[config.mk]
export PLATFORM = asap7
export DESIGN_NAME = can_error_frame_ctrl
export DESIGN_NICKNAME = d
export VERILOG_FILES = /design/src/rtl/can_err_pkg.sv /design/src/rtl/can_fault_conf_cnt.sv /design/src/rtl/can_error_frame_ctrl.sv
export SDC_FILE = /design/constraint.sdc
export NUM_CORES = 1
export LEC_CHECK = 0
export ABC_AREA = 1
export CORE_ASPECT_RATIO = 1.1
export CORE_MARGIN = 1
export CORE_UTILIZATION = 60
export CORNER = TC
export CTS_BUF_LIST = BUFx16f_ASAP7_75t_R
export DETAILED_ROUTE_END_ITERATION = 12
export DONT_BUFFER_PORTS = 1
export HOLD_SLACK_MARGIN = 2.0
export PLACE_DENSITY_LB_ADDON = 0.2
export SYNTH_ARGS = -nofsm -noshare
export SYNTH_HDL_FRONTEND = slang
export SYNTH_HIERARCHICAL = 1
export SYNTH_MINIMUM_KEEP_SIZE = 0
export SYNTH_SLANG_ARGS = --single-unit
[constraint.sdc]
# times in ps, capacitances in fF
create_clock -name SP -period 360 [get_ports SP]
set_clock_uncertainty 20 [all_clocks]
set_input_delay 18 -clock SP [delete_from_list [all_inputs] [get_ports SP]]
set_output_delay 18 -clock SP [all_outputs]
set_load 1 [all_outputs]
[src/rtl/can_err_pkg.sv]
// can_err_pkg: shared types and constants for the CAN error frame
// controller and its optional fault confinement counters.
package can_err_pkg;

  typedef enum logic [2:0] {
    ST_IDLE,
    ST_FLAG,
    ST_WAIT_REC,
    ST_DELIM,
    ST_IFS
  } state_t;

  localparam logic [2:0] EC_NONE  = 3'd0;
  localparam logic [2:0] EC_BIT   = 3'd1;
  localparam logic [2:0] EC_STUFF = 3'd2;
  localparam logic [2:0] EC_FORM  = 3'd3;
  localparam logic [2:0] EC_ACK   = 3'd4;
  localparam logic [2:0] EC_CRC   = 3'd5;
  localparam logic [2:0] EC_EOF   = 3'd6;

  localparam int FLAG_LEN_DEF  = 6;
  localparam int DELIM_LEN_DEF = 8;
  localparam int IFS_LEN_DEF   = 3;
  localparam int DOM_STEP_DEF  = 8;

  localparam logic [8:0] TEC_MAX  = 9'd511;
  localparam logic [8:0] TEC_STEP = 9'd8;
  localparam logic [8:0] TEC_PAS  = 9'd127;
  localparam logic [8:0] TEC_OFF  = 9'd255;
  localparam logic [7:0] REC_MAX  = 8'd255;
  localparam logic [7:0] REC_PAS  = 8'd127;

  // err_n = {bit, stuff, form, ack, crc, eof}, active-low
  function automatic logic [2:0] err_prio(input logic [5:0] err_n);
    logic [2:0] code;
    code = EC_NONE;
    if (!err_n[5])      code = EC_BIT;
    else if (!err_n[4]) code = EC_STUFF;
    else if (!err_n[3]) code = EC_FORM;
    else if (!err_n[2]) code = EC_ACK;
    else if (!err_n[1]) code = EC_CRC;
    else if (!err_n[0]) code = EC_EOF;
    return code;
  endfunction

endpackage

[src/rtl/can_fault_conf_cnt.sv]
// can_fault_conf_cnt: transmit/receive error counters with derived
// error-passive and bus-off status.
module can_fault_conf_cnt
  import can_err_pkg::*;
(
  input  logic       clk,
  input  logic       reset,
  input  logic       transmitter,
  input  logic       enter_flag,
  input  logic       restart,
  input  logic       dom_overrun,
  input  logic       frame_done,
  output logic [8:0] tec,
  output logic [7:0] rec,
  output logic       passive,
  output logic       bus_off
);

  logic       restarted;
  logic       bump;
  logic       drop;
  logic [8:0] tec_n;
  logic [7:0] rec_n;

  assign bump = enter_flag | dom_overrun;
  assign drop = frame_done & ~restarted;

  // decrement first so a new flag in the same cycle still lands on top
  always_comb begin
    tec_n = tec;
    rec_n = rec;
    if (drop) begin
      if (transmitter) tec_n = (tec == '0) ? '0 : tec - 9'd1;
      else             rec_n = (rec == '0) ? '0 : rec - 8'd1;
    end
    if (bump) begin
      if (transmitter)
        tec_n = (tec_n > TEC_MAX - TEC_STEP) ? TEC_MAX : tec_n + TEC_STEP;
      else
        rec_n = (rec_n == REC_MAX) ? REC_MAX : rec_n + 8'd1;
    end
  end

  always_ff @(posedge clk) begin
    if (!reset) begin
      tec       <= '0;
      rec       <= '0;
      restarted <= 1'b0;
    end else begin
      tec <= tec_n;
      rec <= rec_n;
      if (restart)         restarted <= 1'b1;
      else if (frame_done) restarted <= 1'b0;
    end
  end

  assign passive = (tec > TEC_PAS) || (rec > REC_PAS);
  assign bus_off = (tec > TEC_OFF);

endmodule

[src/rtl/can_error_frame_ctrl.sv]
// can_error_frame_ctrl: CAN error frame sequencer (flag, delimiter, IFS).
// Define CAN_FAULT_CONF_EN to add TEC/REC fault confinement counters.
module can_error_frame_ctrl
  import can_err_pkg::*;
#(
  parameter int FLAG_LEN  = FLAG_LEN_DEF,
  parameter int DELIM_LEN = DELIM_LEN_DEF,
  parameter int IFS_LEN   = IFS_LEN_DEF,
  parameter int DOM_STEP  = DOM_STEP_DEF
) (
  input  logic       SP,
  input  logic       reset,
  input  logic       RX,
  input  logic       Bit_Error,
  input  logic       Stuff_Error,
  input  logic       Form_Error,
  input  logic       Ack_Error,
  input  logic       CRC_Error,
  input  logic       EOF_Error,
`ifdef CAN_FAULT_CONF_EN
  input  logic       Transmitter,
  output logic [8:0] TEC,
  output logic [7:0] REC,
  output logic       Bus_Off,
`else
  input  logic       Error_Passive,
`endif
  output logic       TX,
  output logic [2:0] Error_Code,
  output logic       Error_Block_Reset,
  output logic       Err_Frame_Busy,
  output logic       Dom_Overrun,
  output logic       Frame_Done
);

  localparam logic [3:0] FLAG_LAST  = 4'(FLAG_LEN - 1);
  localparam logic [3:0] DELIM_LAST = 4'(DELIM_LEN - 1);
  localparam logic [3:0] IFS_LAST   = 4'(IFS_LEN - 1);
  localparam logic [3:0] DOM_LAST   = 4'(DOM_STEP - 1);

  state_t     state;
  logic [3:0] cnt;
  logic [3:0] dcnt;
  logic [5:0] err_n;
  logic       err_any;
  logic       off;

  assign err_n   = {Bit_Error, Stuff_Error, Form_Error,
                    Ack_Error, CRC_Error, EOF_Error};
  assign err_any = ~&err_n;

`ifdef CAN_FAULT_CONF_EN
  logic Error_Passive;
  logic restart;
  logic enter_flag;

  assign restart    = (state == ST_DELIM) && !RX;
  assign enter_flag = restart ||
                      ((state == ST_IDLE) && err_any && !Bus_Off);
  assign off        = Bus_Off;

  can_fault_conf_cnt u_cnt (
    .clk         (SP),
    .reset       (reset),
    .transmitter (Transmitter),
    .enter_flag  (enter_flag),
    .restart     (restart),
    .dom_overrun (Dom_Overrun),
    .frame_done  (Frame_Done),
    .tec         (TEC),
    .rec         (REC),
    .passive     (Error_Passive),
    .bus_off     (Bus_Off)
  );
`else
  assign off = 1'b0;
`endif

  always_ff @(posedge SP) begin
    if (!reset) begin
      state             <= ST_IDLE;
      cnt               <= '0;
      dcnt              <= '0;
      TX                <= 1'b1;
      Error_Code        <= EC_NONE;
      Error_Block_Reset <= 1'b0;
      Err_Frame_Busy    <= 1'b0;
      Dom_Overrun       <= 1'b0;
      Frame_Done        <= 1'b0;
    end else begin
      Dom_Overrun <= 1'b0;
      Frame_Done  <= 1'b0;
      case (state)
        ST_IDLE: begin
          TX <= 1'b1;
          if (err_any && !off) begin
            state             <= ST_FLAG;
            cnt               <= '0;
            Error_Block_Reset <= 1'b1;
            Err_Frame_Busy    <= 1'b1;
            Error_Code        <= err_prio(err_n);
            TX                <= Error_Passive;
          end
        end
        ST_FLAG: begin
          if (cnt == FLAG_LAST) begin
            state <= ST_WAIT_REC;
            TX    <= 1'b1;
            dcnt  <= '0;
          end else begin
            cnt <= cnt + 4'd1;
          end
        end
        ST_WAIT_REC: begin
          if (RX) begin
            state <= ST_DELIM;
            cnt   <= 4'd1;
          end else if (dcnt == DOM_LAST) begin
            Dom_Overrun <= 1'b1;
            dcnt        <= '0;
          end else begin
            dcnt <= dcnt + 4'd1;
          end
        end
        ST_DELIM: begin
          if (!RX) begin
            state      <= ST_FLAG;
            cnt        <= '0;
            Error_Code <= EC_FORM;
            TX         <= Error_Passive;
          end else if (cnt == DELIM_LAST) begin
            state <= ST_IFS;
            cnt   <= '0;
          end else begin
            cnt <= cnt + 4'd1;
          end
        end
        ST_IFS: begin
          if (!RX || cnt == IFS_LAST) begin
            state             <= ST_IDLE;
            Frame_Done        <= 1'b1;
            Error_Block_Reset <= 1'b0;
            Err_Frame_Busy    <= 1'b0;
          end else begin
            cnt <= cnt + 4'd1;
          end
        end
        default: state <= ST_IDLE;
      endcase
`ifdef CAN_FAULT_CONF_EN
      // bus-off parks the node recessive until an external reset
      if (Bus_Off) begin
        state             <= ST_IDLE;
        TX                <= 1'b1;
        Error_Block_Reset <= 1'b0;
        Err_Frame_Busy    <= 1'b0;
      end
`endif
    end
  end

endmodule

**Word level (Yosys, flattened, before mapping)**

Index checks and enable logic that the tools add are counted.

- Register bits after elaboration: 18
- Bits of input ports: 10
- Output and inout bits: 8
- Word-level logic and storage cells: 82

- Add/sub/neg operators: 2
- Eq/ne operators: 17
- Muxes and demuxes: 36
- Bitwise logic cells: 2
- Reduce and logical (&&, ||, !) cells: 17

Operator list:

| kind | count |
|---|---|
| $mux W3 | 14 |
| $mux W4 | 9 |
| $pmux W4 S5 | 1 |
| $ne A2 B2 Y1 const B | 8 |
| $pmux W3 S5 | 1 |
| $eq A4 B3 Y1 const B | 3 |
| $reduce_and A3 Y1 | 4 |
| $reduce_and A5 Y1 | 2 |
| $add A4 B1 Y4 const B | 2 |
| $pmux W4 S2 | 1 |
| $mux W1 | 7 |
| $eq A3 B2 Y1 const B | 2 |
| $pmux W3 S2 | 1 |
| $reduce_and A6 Y1 | 1 |
| $reduce_bool A2 Y1 | 3 |
| $reduce_bool A5 Y1 | 1 |
| $eq A4 B2 Y1 const B | 1 |
| $eq A3 B1 Y1 const B | 1 |
| $eq A3 B3 Y1 const B | 1 |
| $logic_not A3 Y1 | 1 |
| $ne A3 B3 Y1 const B | 1 |
| $pmux W1 S3 | 1 |
| $reduce_bool A3 Y1 | 1 |
| $reduce_or A3 Y1 | 1 |
| 5 further kinds | 6 |

**Longest topological paths before layout**

Gate-level depths: netlist of the first run.

- Depth after elaboration: 8
- Gate-level depth with buffers: 8
- Mapped depth without buffers: 8

**Least setup slack after synthesis of the first run**

Ideal clock, no wire load.

- Kind: register -> register
- Start: register state[0]
- End: register dcnt[2]
- Setup time: 16.8 ps
- Data arrival time: 254.2 ps
- Required time: 323.2 ps
- Setup slack: 69.0 ps
- Cell stages (with the launch flop): 8
- Buffers on the path: 0
- Clock period less this slack: 291.0 ps
- Cells stage by stage: DFFHQNx1 -> NAND2x2 -> NOR2x1 -> NAND2x2 -> OAI21x1 -> OA21x2 -> NOR2x1 -> AND2x2

- Cells in the longest elaborated chain, start to end: 3
- Elaborated cells on any way between the ends: 7
- Those cells by class: eq/ne (4); mux (1); reduce/logical (2)

RTL lines:

| what | RTL line | text |
|---|---|---|
| start: declaration | can_error_frame_ctrl.sv:41 | `state_t state;` |
| start signal: assignment | can_error_frame_ctrl.sv:81 | `state <= ST_IDLE;` |
| start signal: assignment | can_error_frame_ctrl.sv:97 | `state <= ST_FLAG;` |
| start signal: assignment | can_error_frame_ctrl.sv:107 | `state <= ST_WAIT_REC;` |
| $eq A3 B2 Y1 or $eq A3 B1 Y1 (tied branches) | can_error_frame_ctrl.sv:93 | `case (state)` |
| $ne A2 B2 Y1 (no source line) or $reduce_bool A2 Y1 (tied branches) | n/a |  |
| $reduce_and A3 Y1 (no source line) | n/a |  |
| end signal: assignment | can_error_frame_ctrl.sv:122 | `dcnt <= dcnt + 4'd1;` |
| end: declaration | can_error_frame_ctrl.sv:43 | `logic [3:0] dcnt;` |

Parallel ways exist; a longest one is shown, timed or not.
A chain may end at the register's enable or synchronous reset.

**Worst setup path in the final report of the first run**

- Start: register state[0]
- End: register dcnt[3]

The elaborated chain is that of the path after synthesis.

==> impl_metrics.toml, run 1 <==
[run_status]
status = "completed"

[clock_tree]
cts_resized = 0
clk_pin_slew_worst_paths_ps = 10
cts.sinks = 18
ctsHtreeMaxLevel = 1
insertion_delay_ps = 36
clock_path_buffers = 2
cts_tree = "built"
cts_setup_buffers = 0
root_buffer = "BUFx16f"
cts_buffers = 3
hold_buffers = 13

[routing]
drc = 0
wl_per_cell_um = 1.475
wl_um = 320
drtIter0Drc = 12
drt_pass1_iterations = 3
highest_layer = "M5"
ant_nets = 0
wl_m4_um = 25
wl_m2_um = 112
viasPerCell = 5.968
wl_m3_um = 173
via_count = 1295

[place]
gp_congestion = 0.5158
hpwl_um = 252
port_buffers = 0

[layout]
fillers = 144
fin_nets = 186
multi_input_area_um2 = 11.74
synthToLayoutAreaGrowth_pct = 15.93
drive_gt1_share_pct = 21.71
diodes = 0
register_area_um2 = 5.249

[logic_synthesis]
synth_area_um2 = 18.58
ys_seq_area_share_pct = 28.26
syn_area_per_cell_um2 = 0.1154
synthArstFlopShare_pct = 0
synthCells = 161
syn_nets = 171
ys_ff_latch = 18
ys.warnings.count = 32
synth_top_flop_cell = "DFFHQNx1"
synthDistinctLibCells = 25

[global_route]
grtUsageTotal_pct = 7.570
grt.overflow.total = 0
grt_pass1_vias = 1293
grt_max_degree = 13
grt_pass1_wl_um = 548

[floorplan]
io_pins = 18
start_util_pct = 62.54
die_y_um = 7.836
die_w_um = 7.305
rows = 21
die_area_um2 = 57.24
coreArea_um2 = 29.70

[sta]
slew_viol_final = 0
timing.slew.headroom_pct = 54.38
period_minus_slack_ps = 311.7
setup_tns_ps = 0
hold_viol = 0
finalCritPeriodShare_pct = 86.59
tightest_slew_ps = 146.0
rsz0062_at_grt = "no"
finalSetupViolCount = 0
max_freq_mhz = 3208

[worst_setup_path]
r2r-end = "dcnt[3]$_SDFFE_PN0P_"
crit_fanout = 8
crit_path_end_kind = "flip-flop"
critPathKind = "reg2reg"
reg2regPathDepth = 7
cp-start-kind = "flip-flop"
r2r_slack_ps = 48
r2r-start = "state[0]$_SDFFE_PN0P_"
arrival_ps = 315
crit_required_ps = 363

[pwr]
cellPowerDensity_nw_per_um2 = 15700
power_uw = 338.0
p_int_uw = 197.5
clkPwrFrac_pct = 24.5
p_seq_share_pct = 29.2
combPwrFrac_pct = 46.3
power.switching_uw = 140.5
sw_frac_of_total_pct = 41.57
p_leak_uw = 0.01773
ir_worst_vdd_v = 0.01031

[hold_path]
min_from = "Stuff_Error"
hold_end = "Error_Code[0]$_SDFFE_PN0P_"
holdPathStages = 4
min_path_type = "in2reg"

[job]
drv_cap = 0
-- worst max path at each step --
stage | start | endpoint | slack (ps) | cells after the start
3_5_place_dp | state[0]$_SDFFE_PN0P_ | dcnt[2]$_SDFFE_PN0P_ | 47 | 7
5_1_grt | state[0]$_SDFFE_PN0P_ | dcnt[3]$_SDFFE_PN0P_ | 37 | 7
6_report | state[0]$_SDFFE_PN0P_ | dcnt[3]$_SDFFE_PN0P_ | 48 | 7
2_1_floorplan | state[0]$_SDFFE_PN0P_ | dcnt[2]$_SDFFE_PN0P_ | 69 | 7
3_3_place_gp | state[0]$_SDFFE_PN0P_ | dcnt[2]$_SDFFE_PN0P_ | 53 | 7
4_1_cts | state[0]$_SDFFE_PN0P_ | dcnt[3]$_SDFFE_PN0P_ | 48 | 7
-- stage by stage --
stage          std cells  area, um^2  utilization, %  setup slack (ps)  hold slack, ps
4_1_cts              217       21.53           72.51             48.33           4.437
2_1_floorplan        161       18.57               -             69.02          -1.539
5_1_grt              217       21.53           72.51             37.34           5.250
3_3_place_gp         200       19.57           65.88             53.21         -0.3991
3_5_place_dp         200       19.57           65.88             47.49          0.4055
6_report             217       21.53           72.51             48.28           5.450
-- state kept, by name, summed over array words and instances, names as in the netlist --
register and flops:
Error_Code 3, cnt 4, Err_Frame_Busy 1, state 3, Dom_Overrun 1, Frame_Done 1, dcnt 4, TX 1
-- layout make-up --
type | instances | share of cell area, %
flip-flops and latches | 18 | 24.37
repair buffers | 13 | 4.401
clock buffers | 3 | 4.469
multi-input cells | 112 | 54.50
well taps | 42 | 5.687
inverters | 28 | 6.297
clock inverters | 1 | 0.2708
-- placed cells by master, fill, tap and decap left out, drive strengths merged, types with 2 or more instances in the layout --
cell / n
INV: 29
AND3: 4
NAND3: 4
OAI21: 14
NOR2: 23
AO21: 5
NAND2: 32
OA21: 3
BUF: 16
AOI21: 14
OA211: 2
AND2: 5
DFFHQN: 18
-- synth_stat cells (all sizes together), types with 2 or more instances --
master	number	share of area [%]
NAND2	32	16
INV	28	7.3
NOR2	23	11
DFFHQN	18	28
AOI21	14	8.8
OAI21	14	8.8
AND2	5	2.4
AO21	5	2.4
AND3	4	1.9
NAND3	4	3.5
BUF	3	1.3
OA21	3	1.6
OA211	2	1.3
-- power by group through the flow --
stage / Clock, uW / Sequential [uW] / Combinational (uW)
2_1_floorplan: 0 / 95.0 / 144
3_3_place_gp: 0 / 99.9 / 147
3_5_place_dp: 0 / 100 / 149
6_report: 82.7 / 98.7 / 157
5_1_grt: 85.3 / 99.3 / 165
4_1_cts: 83.4 / 98.8 / 157
-- critical path, cell delays in order (launching register included) --
cell	delay [ps]
DFFHQNx1	79
NAND2x2	35
NOR2x1	26
NAND2x2	24
OAI21x1	44
OA21x2	35
NOR2x1	12
AND2x2	24
-- logic make-up (layout without fill, tap and decap cells) --
logic type / Yosys count / in the layout / synth area share (%)
AOI/OAI and AO/OA: 40 / 40 / 24.88
xor gates and xnor gates: 1 / 1 / 0.8634
buffers and inverters: 31 / 45 / 8.556
DFF: 18 / 18 / 28.26
and+or+nand+nor: 71 / 71 / 37.44
-- metal layers --
metal / GRT usage, % / up-vias
M6: 0 / 0
M4: 2.634 / 13
M2: 14.97 / 684
M1: - / 537
M3: 17.47 / 61
M7: 0 / -
M5: 1.371 / 0
(Power assumes the default switching activity.)
==> run 2, diff against run 1 <==
- ABC_AREA: 1 -> unset
==> run 2 against run 1 <==
Sequential share of layout area increased by 2.5 points. Clock power about the same. Fmax increased by 3.3%. Via count is 1.9% lower. Die area decreased by 3.8%. Final cell count fell by 13%. Total power fell by 46%. First-iteration DRC count grew 120%. Clock-buffer cell count is the same. Global-route usage decreased by 0.29 points. Hold slack got worse by 2.5 ps.
==> impl_metrics.toml, run 2 <==
[sta]
period_minus_slack_ps = 301.8
max_freq_mhz = 3313
setup_ws_ps = 58.18
slew_viol_final = 0
setup_tns_ps = 0
hold_viol = 0
finalCritPeriodShare_pct = 83.84
tightest_slew_ps = 104.9
timing.slew.headroom_pct = 67.23
rsz0062_at_grt = "no"
finalSetupViolCount = 0

[clock_tree]
cts.sinks = 18
ctsHtreeMaxLevel = 1
clock_path_buffers = 2
cts_tree = "built"
cts_resized = 0
insertion_delay_ps = 36
root_buffer = "BUFx16f"
clk_pin_slew_worst_paths_ps = 10
cts_buffers = 3

[routing]
highest_layer = "M5"
wl_um = 312
wl_m3_um = 168
via_count = 1270
wl_per_cell_um = 1.660
drt_pass1_iterations = 4
viasPerCell = 6.755
wl_m4_um = 23
drc = 0
ant_nets = 0
wl_m2_um = 108
drtIter0Drc = 26

[logic_synthesis]
synth_top_flop_cell = "DFFHQNx1"
synth_area_um2 = 17.61
yosys-top-cells-area = "DFFHQNx1, NAND2x1, INVx1"
yosysMostFrequentCell = "DFFHQNx1"
synthCells = 142
ys_seq_area_share_pct = 29.80
yosysTopAreaCellShare_pct = 29.80
synth_top_area_cell = "DFFHQNx1"
ys.warnings.count = 32
yosys-top-cells-count = "DFFHQNx1, INVx1, NAND2x1"
ys_ff_latch = 18
syn_area_per_cell_um2 = 0.1240
syn_nets = 152
synthArstFlopShare_pct = 0
synthDistinctLibCells = 39

[worst_setup_path]
arrival_ps = 306
critPathBufInv = 1
reg2regPathDepth = 5
critPathKind = "reg2reg"
max_stage_delay_ps = 89
slowest_stage = "DFFHQNx1"
crit_family = "simple AND/OR/NAND/NOR gates"
crit_required_ps = 364
cp_cell_sequence = "INVx1 > AND4x2 > OR2x2 > AND5x1 > OA21x2"
cp-start-kind = "flip-flop"
crit_fanout = 12
crit_cells = 5
crit_path_end_kind = "flip-flop"

[global_route]
grt.overflow.total = 0
grtUsageTotal_pct = 7.280
grt_max_degree = 17
grt_pass1_wl_um = 515
grt_pass1_vias = 1236

[place]
port_buffers = 0
gp_congestion = 0.5254
post-place-ws_ps = 58.92
hpwl_um = 232.8
placedCellCount = 176

[floorplan]
start_util_pct = 63.58
io_pins = 18
rows = 20
die_y_um = 7.682
die_w_um = 7.165
coreArea_um2 = 27.70
die_area_um2 = 55.04

[hold_path]
min_path_type = "in2reg"
holdPathStages = 3

[pwr]
p_leak_uw = 0.01761
power_uw = 180.9
ir_worst_vdd_v = 0.005418
cellPowerDensity_nw_per_um2 = 9248

[layout]
largestRegisters = "cnt (4), dcnt (4)"
drive_gt1_share_pct = 35.14
synthToLayoutAreaGrowth_pct = 11.09
final_cell_mix = "DFFHQNx1, INVx1, NAND2x1"
layout.cells.non_filler = 188
final_common_cell = "DFFHQNx1"
diodes = 0
fin_nets = 159
utilization_pct = 70.63

[run_status]
status = "completed"

[job]
drv_cap = 0
==> run 2: changes by cell type after synthesis, sizes merged, moves of 5 or more <==
cell,previous run,this run
NAND2,32,10
INV,28,22
OR4,1,6
AOI21,14,4
NOR2,23,4
OR3,0,7
OAI21,14,2
==> run 2: power by group <==
part | switching [uW] | leakage, uW | internal (uW)
Clock | 24.1 | 0.00159 | 58.3
Sequential | 4.08 | 0.00398 | 64.0
Combinational | 14.6 | 0.0120 | 15.7
Total | 42.8 | 0.0176 | 138
==> run 2: logic make-up after synthesis <==
logic type	Yosys count	share of synthesized area [%]
simple gates	56	31.37
xor+xnor	1	0.9106
buf+inv	29	11.51
flops	18	29.80
compound gates	38	26.41
==> run 2: worst paths after layout <==
check	startpoint	slack (ps)	to
setup / recovery	state[0]$_SDFFE_PN0P_	58	cnt[2]$_SDFFE_PN0P_
hold / removal	RX	3	Frame_Done$_SDFF_PN0_
setup reg to reg	state[0]$_SDFFE_PN0P_	58	cnt[2]$_SDFFE_PN0P_
hold reg to reg	dcnt[3]$_SDFFE_PN0P_	40	Dom_Overrun$_SDFF_PP0_
==> run 2: stage by stage <==
stage          instance area (um^2)  hold WS [ps]
6_report                      19.57         2.992
3_3_place_gp                  17.96         1.499
4_1_cts                       19.57         3.147
2_1_floorplan                 17.61         7.557
3_5_place_dp                  17.96         1.634
5_1_grt                       19.57         3.846
==> run 2: layout make-up <==
| cell class | instances | area (um^2) |
|---|---|---|
| timing repair buffer | 9 | 0.6707 |
| tap | 40 | 1.166 |
| inverter | 22 | 1.123 |
| sequential | 18 | 5.249 |
| clock buffer | 3 | 0.9623 |
| clock inverter | 1 | 0.05832 |
| multi-input combinational | 95 | 10.34 |
| fill | 159 | 8.136 |
==> run 2: per-layer routing <==
layer	vias to the layer above	GRT usage [%]
M3	58	16.44
M1	523	-
M4	16	2.238
M7	-	0
M5	0	2.946
M6	0	0
M2	673	13.56
==> run 2: worst register-to-register path: cells and delay by family, from the launching register on <==
kind                   cells  stage delay [ps]
and+or+nand+nor            3              119
DFF                        1               89
buffers and inverters      1               39
AOI/OAI and AO/OA          1               22
==> run 2: timing repair <==
item | in CTS | in global routing
setup buffers | 0 | 0
hold buffers | 8 | 0
hold endpoints to repair | 18 | 0
==> run 3, diff against run 2 <==
- clock period: 360 -> 320 ps (I/O delays scaled with it)
==> run 3 against run 2 <==
Global-route usage increased by 0.32 points. Hold slack got worse by 0.11 ps. Design area up 2.1%. Critical path depth is the same. Clock-buffer cell count stayed put. Total power is 13% higher. Sequential power rose by 11%. Highest routed layer unchanged.
==> impl_metrics.toml, run 3 (synthesized netlist as in run 2, its figures left out) <==
[place]
gp_congestion = 0.5147
place_area_um2 = 18.23
port_buffers = 0
hpwl_um = 237.1
post-place-ws_ps = 39.67

[layout]
drive_gt1_share_pct = 37.25
synthToLayoutAreaGrowth_pct = 13.41
largestRegisters = "cnt (4), dcnt (4)"
final_cell_mix = "DFFHQNx1, INVx1, BUFx2, NAND2x1"
final_common_cell = "DFFHQNx1"
register_area_um2 = 5.249
fin_nets = 164
diodes = 0
fillers = 158
utilization_pct = 72.11
multi_input_area_um2 = 10.34
fin_area_um2 = 19.97

[floorplan]
die_area_um2 = 55.04
io_pins = 18
coreArea_um2 = 27.70
die_y_um = 7.682
rows = 20
start_util_pct = 63.58
die_w_um = 7.165

[clock_tree]
clk_pin_slew_worst_paths_ps = 10
cts_buffers = 3
cts.sinks = 18
ctsHtreeMaxLevel = 1
insertion_delay_ps = 37
cts_setup_buffers = 0
cts_tree = "built"
root_buffer = "BUFx16f"
clock_path_buffers = 2

[sta]
hold_viol = 0
slew_viol_final = 0
timing.slew.headroom_pct = 71.99
finalSetupViolCount = 0
setup_tns_ps = 0
period_minus_slack_ps = 284.9
rsz0062_at_grt = "no"
max_freq_mhz = 3510
tightest_slew_ps = 89.63
setup_ws_ps = 35.10
finalCritPeriodShare_pct = 89.03

[global_route]
grt.overflow.total = 0
grt_pass1_vias = 1250
grt_max_degree = 17
grt_pass1_wl_um = 534
grtUsageTotal_pct = 7.599

[routing]
ant_nets = 0
wl_um = 316
viasPerCell = 6.881
wl_per_cell_um = 1.637
via_count = 1328
drtIter0Drc = 22
wl_m3_um = 164
drt_pass1_iterations = 4
wl_m2_um = 110
wl_m4_um = 28
drc = 0

[worst_setup_path]
cp_cell_sequence = "NAND2x2 > AND2x6 > AOI221x1 > OR4x1 > OA211x2"
crit_family = "simple AND/OR/NAND/NOR gates"
crit_fanout = 8
cp-start-kind = "flip-flop"
arrival_ps = 296
max_stage_delay_ps = 83
crit_path_end_kind = "flip-flop"
critPathBufInv = 0
crit_required_ps = 331
critPathKind = "reg2reg"
slowest_stage = "DFFHQNx1"

[pwr]
combPwrFrac_pct = 17.7
power.switching_uw = 49.20
clkPwrFrac_pct = 45.5
cellPowerDensity_nw_per_um2 = 10270
p_seq_share_pct = 36.9
p_int_uw = 156.0
p_leak_uw = 0.01838
sw_frac_of_total_pct = 23.98
ir_worst_vdd_v = 0.006490

[job]
drv_cap = 0

[run_status]
status = "completed"

[hold_path]
min_path_type = "in2reg"
-- run 3: path summary, 6_finish.rpt --
path / from / end / slack [ps] / cells after the start
setup / recovery: state[1]$_SDFFE_PN0P_ / cnt[0]$_SDFFE_PN0P_ / 35 / 5
hold / removal: RX / state[2]$_SDFFE_PN0P_ / 3 / 3
setup reg to reg: state[1]$_SDFFE_PN0P_ / cnt[0]$_SDFFE_PN0P_ / 35 / 5
hold reg to reg: dcnt[3]$_SDFFE_PN0P_ / Dom_Overrun$_SDFF_PP0_ / 42 / 1
-- run 3: metrics by stage --
step | power (uW) | hold WS, ps | cells
after floorplan | 109.1 | 5.557 | 142
after global placement | 109.6 | 0.3943 | 179
after detailed placement | 110.2 | 0.4897 | 179
after CTS | 205.6 | 2.578 | 193
after global routing | 209.4 | 3.385 | 193
final | 205.2 | 2.881 | 193
-- run 3: worst reg2reg max path: cells and delay by family, from the launching register on --
kind	cells	stage delay, ps
compound gates	2	60
flops	1	83
simple gates	3	116
-- run 3: power groups by stage --
stage                     Combinational, uW  Sequential (uW)  Clock, uW
after CTS                              36.1             75.6       94.0
after floorplan                        33.4             75.8          0
after global placement                 32.7             76.9          0
final                                  36.2             75.7       93.3
after global routing                   37.6             75.8       96.0
after detailed placement               33.2             77.0          0
-- run 3: metal layers --
layer  track usage (%)  share of wire (%)  up-vias
M1                   -                  -      533
M6                   0                  0        0
M4               2.469                8.9       16
M5               3.721                3.8        0
M2               14.66                 35      701
M7                   0                  0        -
M3               16.15                 52       78
-- run 3: area by class of cell --
cell class / instances / area share [%]
inverter: 22 / 5.620
clock buffer: 3 / 4.818
clock inverter: 1 / 0.2920
tap: 40 / 5.839
timing repair buffer: 14 / 5.401
multi-input combinational: 95 / 51.75
sequential: 18 / 26.28
-- run 3: what timing repair did --
| action | CTS | global route |
|---|---|---|
| setup endpoints to repair | 0 | 0 |
| gates resized for setup | 0 | 0 |
| hold buffers | 10 | 0 |
| hold endpoints to repair | 18 | 0 |
